$ cat src/rtl/pipeline_ctrl.sv
// Hazard controller for an N-stage in-order pipeline: per-stage stall/flush,
// a held fetch redirect, a registered exception flush pulse and saturating counters.
module pipeline_ctrl #(
    parameter int DATA_WIDTH = 32,
    parameter int STAGES     = 5,
    parameter int PREG_WIDTH = 6,
    parameter int LD_DEPTH   = 1,
    parameter int BR_STAGE   = 2,
    parameter int CNT_WIDTH  = 16
) (
    input  logic                           clk,
    input  logic                           rst_n,
    input  logic                           run,
    input  logic [STAGES-1:0]              stage_busy,
    input  logic [1:0]                     src_valid,
    input  logic [2*PREG_WIDTH-1:0]        src_addr,
    input  logic [LD_DEPTH-1:0]            ld_valid,
    input  logic [LD_DEPTH*PREG_WIDTH-1:0] ld_addr,
    input  logic                           br_take,
    input  logic [DATA_WIDTH-1:0]          br_target,
    input  logic                           exc_valid,
    input  logic [DATA_WIDTH-1:0]          exc_target,
    input  logic                           redirect_ready,
    input  logic                           cnt_clr,
    output logic [STAGES-1:0]              stall,
    output logic [STAGES-1:0]              flush,
    output logic                           redirect_valid,
    output logic [DATA_WIDTH-1:0]          redirect_target,
    output logic                           global_flush,
    output logic [CNT_WIDTH-1:0]           stall_cnt,
    output logic [CNT_WIDTH-1:0]           redirect_cnt
);

    logic [PREG_WIDTH-1:0] rs_addr;
    logic [PREG_WIDTH-1:0] rt_addr;
    logic                  load_use;
    logic [STAGES-1:0]     chain;
    logic [STAGES-1:0]     flush_core;
    logic                  br_fire;
    logic                  pend_valid;
    logic [DATA_WIDTH-1:0] pend_target;
    logic                  redirect_fire;
    logic                  stall_inc;

    assign rs_addr = src_addr[PREG_WIDTH-1:0];
    assign rt_addr = src_addr[2*PREG_WIDTH-1:PREG_WIDTH];

    always_comb begin
        load_use = 1'b0;
        for (int k = 0; k < LD_DEPTH; k++) begin
            if (ld_valid[k] &&
                ((src_valid[0] && rs_addr == ld_addr[k*PREG_WIDTH +: PREG_WIDTH]) ||
                 (src_valid[1] && rt_addr == ld_addr[k*PREG_WIDTH +: PREG_WIDTH])))
                load_use = 1'b1;
        end
    end

    // Stalls propagate from the oldest stage back toward fetch; a load-use
    // interlock holds only decode and fetch so the load itself keeps moving.
    always_comb begin
        chain = '0;
        chain[STAGES-1] = stage_busy[STAGES-1];
        for (int i = STAGES-2; i >= 0; i--) begin
            chain[i] = stage_busy[i] | chain[i+1] | ((i <= 1) ? load_use : 1'b0);
        end
    end

    assign br_fire = run & br_take & ~chain[BR_STAGE];

    always_comb begin
        flush_core = '0;
        flush_core[STAGES-1] = chain[STAGES-1];
        for (int i = 0; i < STAGES-1; i++) begin
            flush_core[i] = chain[i] & ~chain[i+1];
        end
        if (br_fire) begin
            for (int i = 0; i < BR_STAGE; i++) begin
                flush_core[i] = 1'b1;
            end
        end
        if (pend_valid)
            flush_core[0] = 1'b1;
    end

    always_comb begin
        stall = chain;
        flush = flush_core;
        if (exc_valid)
            flush = '1;
        if (!run) begin
            stall = '1;
            flush = '1;
        end
    end

    assign redirect_valid = run & (exc_valid | br_fire | pend_valid);
    assign redirect_fire  = redirect_valid & redirect_ready;

    always_comb begin
        redirect_target = pend_target;
        if (exc_valid)
            redirect_target = exc_target;
        else if (br_fire)
            redirect_target = br_target;
    end

    // The pending slot always captures the highest-priority target, so a newer
    // branch or exception replaces a redirect that fetch has not yet taken.
    always_ff @(posedge clk or negedge rst_n) begin
        if (!rst_n) begin
            pend_valid  <= 1'b0;
            pend_target <= '0;
        end else if (redirect_valid) begin
            if (redirect_ready) begin
                pend_valid <= 1'b0;
            end else begin
                pend_valid  <= 1'b1;
                pend_target <= redirect_target;
            end
        end
    end

    always_ff @(posedge clk or negedge rst_n) begin
        if (!rst_n)
            global_flush <= 1'b0;
        else
            global_flush <= exc_valid;
    end

    assign stall_inc = run & chain[0];

    always_ff @(posedge clk or negedge rst_n) begin
        if (!rst_n) begin
            stall_cnt    <= '0;
            redirect_cnt <= '0;
        end else begin
            if (cnt_clr)
                stall_cnt <= '0;
            else if (stall_inc && stall_cnt != '1)
                stall_cnt <= stall_cnt + CNT_WIDTH'(1);

            if (cnt_clr)
                redirect_cnt <= '0;
            else if (redirect_fire && redirect_cnt != '1)
                redirect_cnt <= redirect_cnt + CNT_WIDTH'(1);
        end
    end

endmodule

$ cat config.mk
export PLATFORM = asap7
export DESIGN_NAME = pipeline_ctrl
export DESIGN_NICKNAME = d
export VERILOG_FILES = /design/src/rtl/pipeline_ctrl.sv
export SDC_FILE = /design/constraint.sdc
export NUM_CORES = 1
export LEC_CHECK = 0
export BUFFER_PORTS_ARGS = -buffer_cell BUFx2_ASAP7_75t_R
export CAP_MARGIN = 10
export CORE_ASPECT_RATIO = 0.75
export CORE_MARGIN = 1.5
export CORE_UTILIZATION = 47
export CORNER = TC
export DETAILED_ROUTE_END_ITERATION = 10
export PLACE_DENSITY = 0.89
export SLEW_MARGIN = 10
export SYNTH_ARGS = -nofsm -noshare
export SYNTH_HDL_FRONTEND = slang
export SYNTH_SLANG_ARGS = --single-unit
$ cat constraint.sdc
# times in ps, capacitances in fF
create_clock -name clk -period 290 [get_ports clk]
set_input_delay 43.5 -clock clk [delete_from_list [all_inputs] [get_ports clk]]
set_output_delay 43.5 -clock clk [all_outputs]
set_load 1 [all_outputs]
==> metrics.md, run 1 <==
| Metric | Value |
|---|---|
| Max Used Layer | M5 |
| Diode count | 0 |
| Final Max Tran Viols | 0 |
| WL M3 | about 950 um |
| Placed Cells | between 800 and 900 |
| GRT Residual Overflow | 0 |
| M4 wire length | 242 um |
| Flop pwr share | 35.6% |
| Hold Fails Final Rpt | 0 |
| Cell family with most CP delay | simple AND/OR/NAND/NOR gates |
| Skew-Pair Late Insertion Delay | between 60 and 70 ps |
| Max Fclk | about 3200 MHz |
| Pleak | around 0.09 uW |
| Crit path depth | 8 |
| Mean Syn Cell Area | ~0.13 um2 |
| Post-Layout Cell Count | 901 |
| Routed WL | ~1900 um |
| CP Launch Type | register |
| H-tree depth | 3 |
| Net count, final | about 900 |
| Worst-margin pin slew | around 130 ps |
| Minimum clock period | roughly 310 ps |
| DIE AREA | roughly 220 um2 |
| Setup Viol. Count Final | 45 |
| Setup repair after global routing missed its margin | yes |
| Simple-gate share of the synthesized area | a little under a third |
| VDD IR max | roughly 0.0030 V |
| Mapped Area | 64.31 um2 |
| Clock sink total | 66 |
| All-Layer GR Usage | between 10% and 20% |
| Starting Density | 47.88% |
| Worst Path Max Fanout | 8 |
| Worst Hold Class | input port to register |
| TritonCTS clock tree | done |
| Part of the Yosys area used for sequential elements | between 30% and 40% |
| Clock power share | between 20% and 30% |
| Internal power | approximately 510 uW |
| Crit path DAT | 354 ps |
| Synth Register Bits | between 60 and 70 |
| Violated checks | setup timing |
| Max-Cap Viols | 0 |
| M2 WL | 614 um |
| Buf+Inv Stages, Crit Path | 2 |
| Layout area overhead | 50.78% |
| Number of global-route vias before repair | 5787 |
| Setup TNS Final | -295.4 ps |
| Setup WS post-layout | -18.36 ps |
| CTS Buffer Depth | 2 |
| Kind of critical path | register to register |
| CP cell instances | OR5x2 > NOR3x2 > AO221x1 > OAI21x1 > BUFx6f > BUFx12f > NAND2x2 > AND3x1 |
| First-pass GRT wire length | a little under 3000 um |
| Compound-gate portion of the synthesized area | 18.77% |
| GPL Wtd Cong | between 0.5 and 0.6 |
| Worst reg2reg path depth | 8 |
| Share of cells above drive strength 1 | a little over half |
| Cells after synthesis | approximately 500 |
| NetSw | 246.0 uW |
| TritonRoute pass-1 iters | 4 |
| Post-route ant nets | 0 |
| PwrDens | approximately 7800 mW/mm2 |
| Largest net degree at the start of global routing | 40 |
| Logic pwr share | 38.4% |
| Post-synth top area cell | DFFASRHQNx1 |
| HPWL after DPL | ~1300 um |
| Req. time, crit path | 336 ps |
| Clk root buf | BUFx4 |
| Row cnt | 37 |
| Die H | roughly 13 um |
| Most instantiated cells after synthesis | 78 x NOR2x1, 66 x DFFASRHQNx1, 49 x OR3x1, 48 x AO21x1, 47 x INVx1 |
| CP Capture Type | register |
| Core area | 134.3 um2 |
| Die extent in x | 16.51 um |
| Residual DRC | 0 |
| Wire length per cell | between 2 and 2.5 um |
| Slew HR | between 50% and 60% |
| Starting DRT DRC Count | around 120 |
| Ys async rst share | 100.0% |
| Area share of fa/ha/maj cells after synthesis | 0% |
| Vias | between 6000 and 7000 |
| Unique cell type count in the Yosys netlist | 33 |
| Ys flop type | DFFASRHQNx1 |
| Hold path depth | 2 |
| Layout Skew | 3.995 ps |
| Top post-synthesis cells by area | DFFASRHQNx1 39%, NOR2x1 11%, OA21x2 7.0% |
| Sw Ratio | about a third |
| Largest family of logic cells by synthesized area | simple AND/OR/NAND/NOR gates |
| Crit path largest cell delay | between 70 and 80 ps |
| Top-count cell post-synth | NOR2x1 |
| # IOs | 173 |
| Post-synth top area share | between 30% and 40% |
| Run status | finished, violations left |
| Crit-path slowest cell | OR5x2 |
| IO buf count | between 150 and 200 |
| CTS clock-pin slew for the worst setup and hold paths | 22 ps |
| Cts bufs inserted | 9 |
| Yosys warns | 1 |
| Vias per cell | around 7 |
| Fin crit share | 106.3% |
| Xor and xnor area share after synthesis | 4.285% |
[final cells by class]
| class | instances | area [um2] |
|---|---|---|
| clock buffers | 14 | 1.648 |
| clock inverters | 1 | 0.07290 |
| inverters | 47 | 2.085 |
| repair buffers | 278 | 25.52 |
| flip-flops and latches | 66 | 25.02 |
| fillers | 582 | 37.35 |
| multi-input cells | 355 | 37.59 |
| well taps | 74 | 2.158 |
| tie cells | 66 | 2.887 |
[layer usage]
layer | global-route usage, % | vias up
M4 | 4.688 | 131
M7 | 0 | -
M2 | 21.39 | 3231
M6 | 0 | 0
M5 | 4.082 | 0
M3 | 20.42 | 512
M1 | - | 2251
[timing repair]
item | CTS | global route
endpoints found under the hold margin | 11 | 0
hold buffers | 1 | 0
gates resized for setup | 68 | 48
endpoints found under the setup margin | 61 | 59
pin swaps | 44 | 46
setup buffers | 21 | 19
gates cloned | 8 | 0
[power by group through the flow]
stage               clock network, uW  logic [uW]  registers, uW
global route                      208         304            272
global placement                    0         238            265
CTS                               198         267            264
floorplan                           0         161            263
finish                            197         292            270
detailed placement                  0         242            265
[cells by family after synthesis]
logic type	count (synthesis)
DFF	66
AOI/OAI and AO/OA	116
other	1
and+or+nand+nor	219
buffers and inverters	78
xor gates and xnor gates	17
[worst reg2reg max path: stages, from the launching register on]
cell and delay (ps):
DFFASRHQNx1 64, OR5x2 70, NOR3x2 19, AO221x1 38, OAI21x1 19, BUFx6f 26, BUFx12f 21, NAND2x2 10
AND3x1 25
[final timing paths]
check / slack (ps) / start / end
min in group asynchronous: 17 / rst_n / pend_target[6]
max in group asynchronous: 179 / rst_n / pend_target[28]
setup reg to reg: -18 / stall_cnt[4] / stall_cnt[1]
setup / recovery: -18 / stall_cnt[4] / stall_cnt[1]
hold / removal: 8 / cnt_clr / stall_cnt[3]
hold reg to reg: 67 / stall_cnt[15] / stall_cnt[15]
[cell usage in the layout, fill, tap and decap left out, types with 11 or more instances in the layout]
cell type	netlist	final
AND2x2	38	29
AND3x1	13	13
AO21x1	48	48
BUFx12f	0	13
BUFx2	22	140
BUFx3	7	112
BUFx6f	2	11
DFFASRHQNx1	66	66
INVx1	47	45
NOR2x1	78	49
NOR2x2	0	29
OA21x2	44	45
OR3x1	49	49
TIEHIx1	1	66
XNOR2x2	15	15
[metrics by stage]
stage | util, % | power, uW | hold WS (ps) | instance area, um2 | setup slack [ps]
after global placement | 63.73 | 502.9 | 64.25 | 85.60 | -25.50
after CTS | 69.28 | 728.6 | 4.304 | 93.06 | -13.39
final | 72.19 | 759.1 | 7.978 | 96.97 | -18.36
after floorplan | - | 424.5 | 22.34 | 67.40 | -26.76
after detailed placement | 63.73 | 506.8 | 64.87 | 85.60 | -34.61
after global routing | 72.19 | 783.0 | 6.335 | 96.97 | -24.76
[sequential cells by signal (all words and copies together), names as in the netlist]
| register | count |
|---|---|
| pend_valid | 1 |
| stall_cnt | 16 |
| global_flush | 1 |
| pend_target | 32 |
| redirect_cnt | 16 |
(Power assumes the default switching activity.)
==> run 2, diff against run 1 <==
--- a/config.mk
+++ b/config.mk
@@ -7,9 +7,11 @@
 export LEC_CHECK = 0
 export BUFFER_PORTS_ARGS = -buffer_cell BUFx2_ASAP7_75t_R
 export CAP_MARGIN = 10
+export CELL_PAD_IN_SITES_DETAIL_PLACEMENT = 1
+export CELL_PAD_IN_SITES_GLOBAL_PLACEMENT = 1
 export CORE_ASPECT_RATIO = 0.75
 export CORE_MARGIN = 1.5
-export CORE_UTILIZATION = 47
+export CORE_UTILIZATION = 36
 export CORNER = TC
 export DETAILED_ROUTE_END_ITERATION = 10
 export PLACE_DENSITY = 0.89
==> metrics.md, run 2 (synthesized netlist as in run 1, its figures left out) <==
| Metric | Value |
|---|---|
| All-Layer GR Usage | ~9.1% |
| CP Launch Type | register |
| M4 wire length | approximately 260 um |
| Residual DRC | 0 |
| # IOs | between 150 and 200 |
| Fin crit share | 108.3% |
| Vias per cell | roughly 6.5 |
| Starting DRT DRC Count | ~90 |
| Diode count | 0 |
| Row cnt | 42 |
| Worst Path Max Fanout | 5 |
| Setup TNS Final | -341.6 ps |
| Layout area overhead | 49.06% |
| Layout Skew | a little over 5 ps |
| Most flop-heavy register | pend_target |
| Net count, final | around 920 |
| Fillers | between 1000 and 1500 |
| Most frequent cells in the layout | 146 x BUFx2, 115 x BUFx3, 68 x NOR2x1 |
| GRT Residual Overflow | 0 |
| CP Capture Type | register |
| Internal power | roughly 510 uW |
| Pleak | 0.08812 uW |
| Hold Fails Final Rpt | 0 |
| Top flop regs | pend_target (32), redirect_cnt (16), stall_cnt (16) |
| Logic pwr share | about two fifths |
| Max-Cap Viols | 0 |
| Setup repair after global routing missed its margin | yes |
| WL M3 | roughly 1000 um |
| IO buf count | ~170 |
| Post-route ant nets | 0 |
| Die extent in x | between 15 and 20 um |
| DIE AREA | ~270 um2 |
| Core area | roughly 170 um2 |
| Util after Layout | 54.93% |
| CTS clock-pin slew for the worst setup and hold paths | between 20 and 25 ps |
| Max Fclk | roughly 3200 MHz |
| Skew-Pair Late Insertion Delay | approximately 65 ps |
| M2 WL | slightly above 700 um |
| Max reg flops | 32 |
| GPL Wtd Cong | ~0.57 |
| Setup WS post-layout | -23.98 ps |
| Flop pwr share | around a third |
| Kind of critical path | register to register |
| Starting Density | 36.85% |
| VDD IR max | roughly 0.0033 V |
| TritonCTS clock tree | done |
| Minimum clock period | around 310 ps |
| Crit path DAT | 372 ps |
| Sw Ratio | about a third |
| Cts bufs inserted | 9 |
| TritonRoute pass-1 iters | 3 |
| Routed WL | between 2000 and 2500 um |
| PwrDens | 7798 mW/mm2 |
| WHS | approximately 7.9 ps |
| Req. time, crit path | ~350 ps |
| NetSw | ~240 uW |
| Clk root buf | BUFx4 |
| Worst-margin pin slew | around 140 ps |
| Largest net degree at the start of global routing | 38 |
| CTS Buffer Depth | 2 |
| HPWL after DPL | between 1000 and 1500 um |
| Vias | 5931 |
| Commonest non-fill, non-tap cell in the layout | BUFx2 |
| Flip-flop and latch area | about 25 um2 |
| H-tree depth | 3 |
| Multi-input logic area | 36.58 um2 |
| Slew HR | around 55% |
| Number of global-route vias before repair | roughly 6000 |
| Run status | finished, violations left |
| Setup Viol. Count Final | 34 |
| Final Max Tran Viols | 0 |
| First-pass GRT wire length | around 3200 um |
| Worst Hold Class | input port to register |
| Clock sink total | between 60 and 70 |
| Clock power share | around a quarter |
| Violated checks | setup timing |
| Share of cells above drive strength 1 | between 50% and 60% |
| Die H | ~15 um |
| Wire length per cell | ~2.3 um |
-- run 2: cell count changes in the layout (fill, tap and decap cells not counted), moves of 2 or more --
cell     delta
BUFx4f      -2
AND2x4      +4
NOR2x2     -19
BUFx12f     -3
NOR2x1     +19
BUFx2       +6
AND2x2      -4
BUFx3       +3
-- run 2: worst paths after layout --
kind	start	to	slack, ps	cells after the start
worst min register to register	stall_cnt[15]	stall_cnt[15]	65	1
min in group asynchronous	rst_n	pend_target[24]	15	3
worst max-delay path	redirect_cnt[3]	redirect_cnt[7]	-24	7
worst max register to register	redirect_cnt[3]	redirect_cnt[7]	-24	7
max in group asynchronous	rst_n	redirect_cnt[10]	225	3
worst min-delay path	cnt_clr	stall_cnt[15]	8	2
-- run 2: power by group through the flow --
| stage | clock, uW | combinational [uW] | sequential, uW |
|---|---|---|---|
| global placement | 0 | 242 | 265 |
| floorplan | 0 | 161 | 263 |
| detailed placement | 0 | 246 | 266 |
| CTS | 202 | 264 | 262 |
| finish | 199 | 285 | 264 |
| global route | 210 | 299 | 265 |
-- run 2: per-layer routing --
layer / global-route usage (%) / part of all wire (%) / up-vias
M1: - / - / 2254
M2: 18.10 / 34 / 3174
M3: 18.61 / 50 / 410
M4: 5.530 / 12 / 93
M5: 2.417 / 4.0 / 0
M6: 0 / 0 / 0
M7: 0 / 0 / -
-- run 2: worst max-delay path, stage by stage (launching register included) --
cell,delay [ps]
DFFASRHQNx1,64
OR4x2,54
OR2x6,30
OR4x2,54
BUFx3,25
AND4x2,21
AO21x1,22
OA211x2,35
-- run 2: cell type report --
| cell class | instances | area share (%) |
|---|---|---|
| tie | 66 | 3.011 |
| sequential | 66 | 26.10 |
| clock inverter | 1 | 0.07605 |
| inverter | 47 | 2.160 |
| clock buffer | 14 | 1.719 |
| multi-input combinational | 354 | 38.16 |
| timing repair buffer | 282 | 26.22 |
| tap | 84 | 2.555 |
-- run 2: timing repair --
item                                   4_1_cts  5_1_grt
pin swaps                                   38       46
cloned                                       9        0
setup endpoints to repair                   56       57
setup buffers                               19       18
hold buffers                                 0        1
endpoints found under the hold margin        0        4
resized for setup                           52       44
-- run 2: through the flow --
stage | cell area [um2] | instances | total power (uW) | setup WS, ps
finish | 95.86 | 914 | 747.6 | -23.98
global route | 95.86 | 914 | 774.0 | -29.55
CTS | 92.47 | 896 | 727.6 | -20.62
detailed placement | 86.01 | 853 | 511.8 | -23.09
global placement | 86.01 | 853 | 506.4 | -16.72
floorplan | 67.40 | 562 | 424.5 | -26.76
